## config.mk

```make
export PLATFORM = ihp-sg13g2
export DESIGN_NAME = cpu_sequencer
export DESIGN_NICKNAME = d
export VERILOG_FILES = /design/src/rtl/cpu_sequencer.sv
export SDC_FILE = /design/constraint.sdc
export NUM_CORES = 1
export LEC_CHECK = 0
export ABC_AREA = 1
export BUFFER_PORTS_ARGS = -buffer_cell sg13g2_buf_2
export CORE_UTILIZATION = 40
export DETAILED_ROUTE_END_ITERATION = 8
export PLACE_DENSITY = 0.69
export RECOVER_POWER = 100
export SETUP_SLACK_MARGIN = 0.3
export SYNTH_ARGS = -nofsm -noshare
export SYNTH_HDL_FRONTEND = slang
export SYNTH_SLANG_ARGS = --single-unit
export TNS_END_PERCENT = 20
```

## constraint.sdc

```tcl
create_clock -name clk -period 1.3 [get_ports clk]
set_input_delay 0.065 -clock clk [delete_from_list [all_inputs] [get_ports clk]]
set_output_delay 0.065 -clock clk [all_outputs]
set_load 0.005 [all_outputs]
```

## src/rtl/cpu_sequencer.sv

```systemverilog
// cpu_sequencer: control sequencer for the 4-bit-opcode accumulator CPU.
// Steps FETCH -> EXEC1 [-> EXEC2] -> FETCH. Holds the instruction register, drives the PC,
// memory and decoder controls, resolves conditional jumps and halts on stp.
//
// Ports:
//   clk, reset          rising-edge clock, asynchronous active-high reset
//   run                 advance enable; 0 freezes state and suppresses strobes
//   mem_rdata           instruction word at the PC, captured in FETCH
//   acc_neg, acc_zero   accumulator flags used by jmi / jeq in EXEC1
//   Q                   one-hot state: FETCH=100, EXEC2=010, EXEC1=001, HALT=000
//   C, operand          opcode and address/immediate fields of the IR
//   ir_load, pc_inc     FETCH strobes
//   pc_load             PC load from operand (jump taken)
//   addr_sel            memory address source: 0=PC, 1=operand
//   mem_wr              memory write strobe (sta)
//   halted              sequencer is in HALT
//   retired             count of completed instructions (wraps)
module cpu_sequencer #(
  parameter int unsigned DATA_W = 16,
  parameter int unsigned OP_W   = 4,
  parameter int unsigned CNT_W  = 16
) (
  input  logic                   clk,
  input  logic                   reset,
  input  logic                   run,
  input  logic [DATA_W-1:0]      mem_rdata,
  input  logic                   acc_neg,
  input  logic                   acc_zero,
  output logic [2:0]             Q,
  output logic [OP_W-1:0]        C,
  output logic [DATA_W-OP_W-1:0] operand,
  output logic                   ir_load,
  output logic                   pc_inc,
  output logic                   pc_load,
  output logic                   addr_sel,
  output logic                   mem_wr,
  output logic                   halted,
  output logic [CNT_W-1:0]       retired
);

  localparam logic [OP_W-1:0] OpLda = OP_W'(4'h0);
  localparam logic [OP_W-1:0] OpSta = OP_W'(4'h1);
  localparam logic [OP_W-1:0] OpAdd = OP_W'(4'h2);
  localparam logic [OP_W-1:0] OpSub = OP_W'(4'h3);
  localparam logic [OP_W-1:0] OpJmp = OP_W'(4'h4);
  localparam logic [OP_W-1:0] OpJmi = OP_W'(4'h5);
  localparam logic [OP_W-1:0] OpJeq = OP_W'(4'h6);
  localparam logic [OP_W-1:0] OpStp = OP_W'(4'h7);

  // Encodings double as the one-hot Q output.
  typedef enum logic [2:0] {
    StHalt  = 3'b000,
    StExec1 = 3'b001,
    StExec2 = 3'b010,
    StFetch = 3'b100
  } state_e;

  state_e            state_q, state_d;
  logic [DATA_W-1:0] ir_q;
  logic [CNT_W-1:0]  retired_q;

  logic ir_load_raw, pc_inc_raw, pc_load_raw, mem_wr_raw, retire;
  logic strobe_en;

  assign C       = ir_q[DATA_W-1 -: OP_W];
  assign operand = ir_q[DATA_W-OP_W-1:0];

  always_comb begin
    state_d     = state_q;
    ir_load_raw = 1'b0;
    pc_inc_raw  = 1'b0;
    pc_load_raw = 1'b0;
    mem_wr_raw  = 1'b0;
    addr_sel    = 1'b0;
    retire      = 1'b0;
    case (state_q)
      StFetch: begin
        ir_load_raw = 1'b1;
        pc_inc_raw  = 1'b1;
        state_d     = StExec1;
      end
      StExec1: begin
        state_d = StFetch;
        case (C)
          OpLda, OpAdd, OpSub: begin
            addr_sel = 1'b1;
            state_d  = StExec2;
          end
          OpSta: begin
            addr_sel   = 1'b1;
            mem_wr_raw = 1'b1;
          end
          OpJmp:   pc_load_raw = 1'b1;
          OpJmi:   pc_load_raw = acc_neg;
          OpJeq:   pc_load_raw = acc_zero;
          OpStp:   state_d = StHalt;
          default: ;
        endcase
        // Every EXEC1 exit except into EXEC2 completes the instruction, HALT included.
        retire = (state_d != StExec2);
      end
      StExec2: begin
        addr_sel = 1'b1;
        state_d  = StFetch;
        retire   = 1'b1;
      end
      StHalt:  state_d = StHalt;
      default: state_d = StFetch;  // unreachable encodings recover
    endcase
  end

  // Strobes only fire on an edge that will actually advance the sequencer.
  assign strobe_en = run & ~reset;
  assign ir_load   = ir_load_raw & strobe_en;
  assign pc_inc    = pc_inc_raw  & strobe_en;
  assign pc_load   = pc_load_raw & strobe_en;
  assign mem_wr    = mem_wr_raw  & strobe_en;

  assign Q       = state_q;
  assign halted  = (state_q == StHalt);
  assign retired = retired_q;

  always_ff @(posedge clk or posedge reset) begin
    if (reset) begin
      state_q   <= StFetch;
      ir_q      <= '0;
      retired_q <= '0;
    end else if (run) begin
      state_q <= state_d;
      if (ir_load_raw) ir_q <= mem_rdata;
      if (retire) retired_q <= retired_q + CNT_W'(1);
    end
  end

endmodule

```

==> reports/metrics.csv <==
stage;metric;value;unit
setup_path;Worst Setup End Kind;output pin;
floorplan;Die X-Extent;120;µm
synth;post-synth cell types;23;
synth;Synth area leader;dfrbpq_1;
power_and_ir_drop;Pleak;221;nW
timing;Clock Skews;0.00374;ns
final_layout;FILL cells;424;
timing;Max-slew headroom;91.0;%
grt;initial antenna violation count;0;
place;GP Congestion;0.521;
setup_path;worst path arrival time;1.01;ns
timing;fraction of the cycle the final worst path needs;83.0;%
final_layout;share of layout cells above drive strength 1;22.7;%
timing;min Tclk post-route;1.08;ns
hold_path;Hold Path Class;in2reg;
final_layout;Final Util;53.1;%
floorplan;Initial Util;41.0;%
cts;H-tree depth;3;
setup_path;crit-path most repeated cell;buf_1;
synth;Syn Inst Count;153;
setup_path;WP data required;1.24;ns
drt;Total Wirelength;5760;µm
floorplan;Rows;22;
grt;vias in the first global route;1375;
cts;CTS tree;built;
floorplan;I/O Pins;62;
floorplan;Die Ht;120;µm
drt;1st-iter DRT viols;52;
setup_path;Setup crit start kind;flop;
setup_path;Max stage delay on crit path;0.21;ns
cts;Sink Count;35;
setup_path;Setup CP Type;reg2out;
timing;max-fanout violation count;0;
place;IO Port Bufs;61;
floorplan;TAP cells;0;
synth;Post-Syn Area;2880;µm²
cts;CTS max path bufs;2;
timing;Highest Clock Rate;926;MHz
drt;wire per inst;22.9;µm
synth;Mapped Avg Cell Area;18.8;µm²
drt;Metal3 routed WL;2590;µm
power_and_ir_drop;Overall Power;3.31;mW
power_and_ir_drop;VDD IR max;8.75;mV
drt;Metal2 wire length;3070;µm
setup_path;crit path cell chain;nand2_1 > nor2_2 > buf_1 > buf_2 > nand2_2 > nor3_2 > buf_1;
cts;CTS Buf Count;9;
floorplan;die area;14400;µm²
timing;Setup TNS Final;0;ns
grt;GRT Residual Overflow;0;
final_layout;Nets;269;
timing;worst-margin pin slew;0.226;ns
final_layout;area growth from synthesis to layout;29.4;%
drt;Via density;5.23;
synth;Warnings, synthesis;1;
synth;share of the yosys chip area belonging to registers;59.5;%
flow_run;max-cap violations;0;
drt;Post-DRT Antenna Nets;0;
place;DP HPWL;4280;µm
setup_path;crit path buf inv count;3;
cts;CTS clk-pin slew, worst paths;0.04;ns
drt;vias;1313;
timing;final hold viol count;0;
synth;largest cells by area after synthesis;dfrbpq_1, mux2_1, nand2_1, inv_1, a21oi_1;
final_layout;multi-input combinational cell area;1050;µm²
grt;gr usage total;5.72;%
final_layout;antenna fix cells;0;
grt;first-pass GRT wire length;8800;µm
drt;Initial DRT Pass Iterations;4;
timing;Hold WS;0.0234;ns
grt;pin count of the biggest net entering global routing;9;
cts;worst skew pair latency;0.22;ns
synth;share of the synthesized area in the top cell type;59.5;%
synth;syn nets;174;
floorplan;total core area;7030;µm²
setup_path;CP max FO;3;
timing;Setup-failing EPs final;0;
drt;DRC viols;0;
run_status;status;complete, no violations;
power_and_ir_drop;pwr dens;887;nW/µm²
drt;DR top layer;Metal4;
synth;#FFs+latches synth;35;
cts;CTS root buffer;buf_4;
timing;Slew Viols, Final;0;
setup_path;delay-heaviest family, CP;simple AND/OR/NAND/NOR gates;
drt;Metal4 wire length;93;µm
timing;RSZ-0062 raised after global routing;true;
setup_path;critical path's slowest cell;dfrbpq_1;
final_layout;Seq. cell area;1710;µm²
==> cell type report <==
| type | instances | area share (%) |
|---|---|---|
| Inverter | 18 | 2.87 |
| Timing Repair Buffer | 88 | 18.9 |
| Sequential cell | 35 | 46.0 |
| Multi-Input combinational cell | 96 | 28.0 |
| Clock inverter | 5 | 0.730 |
| Clock buffer | 9 | 3.50 |
==> cell usage in the layout, fill, tap and decap left out <==
cell	netlist	final
dfrbpq_1	35	35
nor2_2	2	4
nand2_1	19	19
nand4_1	5	5
a21oi_1	10	9
nor2b_1	2	2
nor3_1	2	1
a21oi_2	0	1
inv_1	17	20
buf_4	1	10
o21ai_1	6	6
xnor2_1	6	6
xor2_1	4	4
nor3_2	1	2
and3_1	1	1
inv_4	1	1
buf_2	1	32
nor2_1	11	9
inv_2	0	2
mux2_1	13	13
nand3_1	8	8
nor4_1	1	1
nand2_2	4	4
nor2b_2	1	1
buf_1	2	55
==> path summary, 6_finish.rpt <==
check | cells past startpoint | slack, ns | start | end
max in group asynchronous | 4 | 0.60 | reset | retired[15]
setup reg to reg | 6 | 0.23 | Q[1] | ir_q[10]
hold reg to reg | 1 | 0.28 | retired[15] | retired[15]
setup / recovery | 7 | 0.22 | Q[2] | mem_wr
hold / removal | 3 | 0.02 | mem_rdata[15] | ir_q[15]
min in group asynchronous | 2 | 0.20 | reset | ir_q[12]
==> metrics by stage <==
stage | instance area (µm²) | worst slack, ns | cells
final | 3730 | 0.220 | 251
after global routing | 3730 | 0.0914 | 251
after CTS | 3760 | 0.276 | 245
after detailed placement | 3480 | 0.209 | 221
after global placement | 3480 | 0.214 | 221
after floorplan | 2880 | 0.322 | 153
==> cells by family after synthesis <==
kind of cell / share of synthesized area (%)
and+or+nand+nor: 17.3
DFF: 59.5
buffers and inverters: 4.91
AOI/OAI and AO/OA: 5.04
muxes: 8.19
xor gates and xnor gates: 5.04
==> what timing repair did <==
action	CTS	global route
setup endpoints to repair	23	31
cloned	0	0
hold buffers	0	0
resized for setup	18	5
pin swaps	5	7
setup buffers	10	6
==> per-layer routing <==
layer | vias up | GRT usage (%)
Metal2 | 569 | 14.1
Metal5 | - | 0
Metal1 | 720 | -
Metal3 | 24 | 9.29
Metal4 | 0 | 0
==> power breakdown <==
| group | internal (mW) | total (mW) | switching (mW) |
|---|---|---|---|
| logic | 0.402 | 0.765 | 0.363 |
| clock network | 0.265 | 0.510 | 0.245 |
| registers | 1.89 | 2.03 | 0.145 |
| total | 2.55 | 3.31 | 0.753 |
==> tightest hold or removal path, cell delays in order <==
cell     delay, ns
buf_2         0.05
nor2_1        0.03
a21oi_1       0.03
==> cell usage after synthesis <==
library cell and count:
and3_1 1, nand4_1 5, dfrbpq_1 35, nand2_1 19, nor4_1 1, o21ai_1 6, mux2_1 13, nor3_2 1
nor2_1 11, inv_4 1, nor2_2 2, nand3_1 8, nor2b_1 2, xnor2_1 6, xor2_1 4, nor2b_2 1
a21oi_1 10, buf_4 1, nand2_2 4, buf_1 2, inv_1 17, buf_2 1, nor3_1 2
==> flip-flops by register name (all words and copies together), names as in the netlist <==
register,count
ir_q,16
retired,16
Q,3
Note: power is estimated with default switching activity, not from simulation.
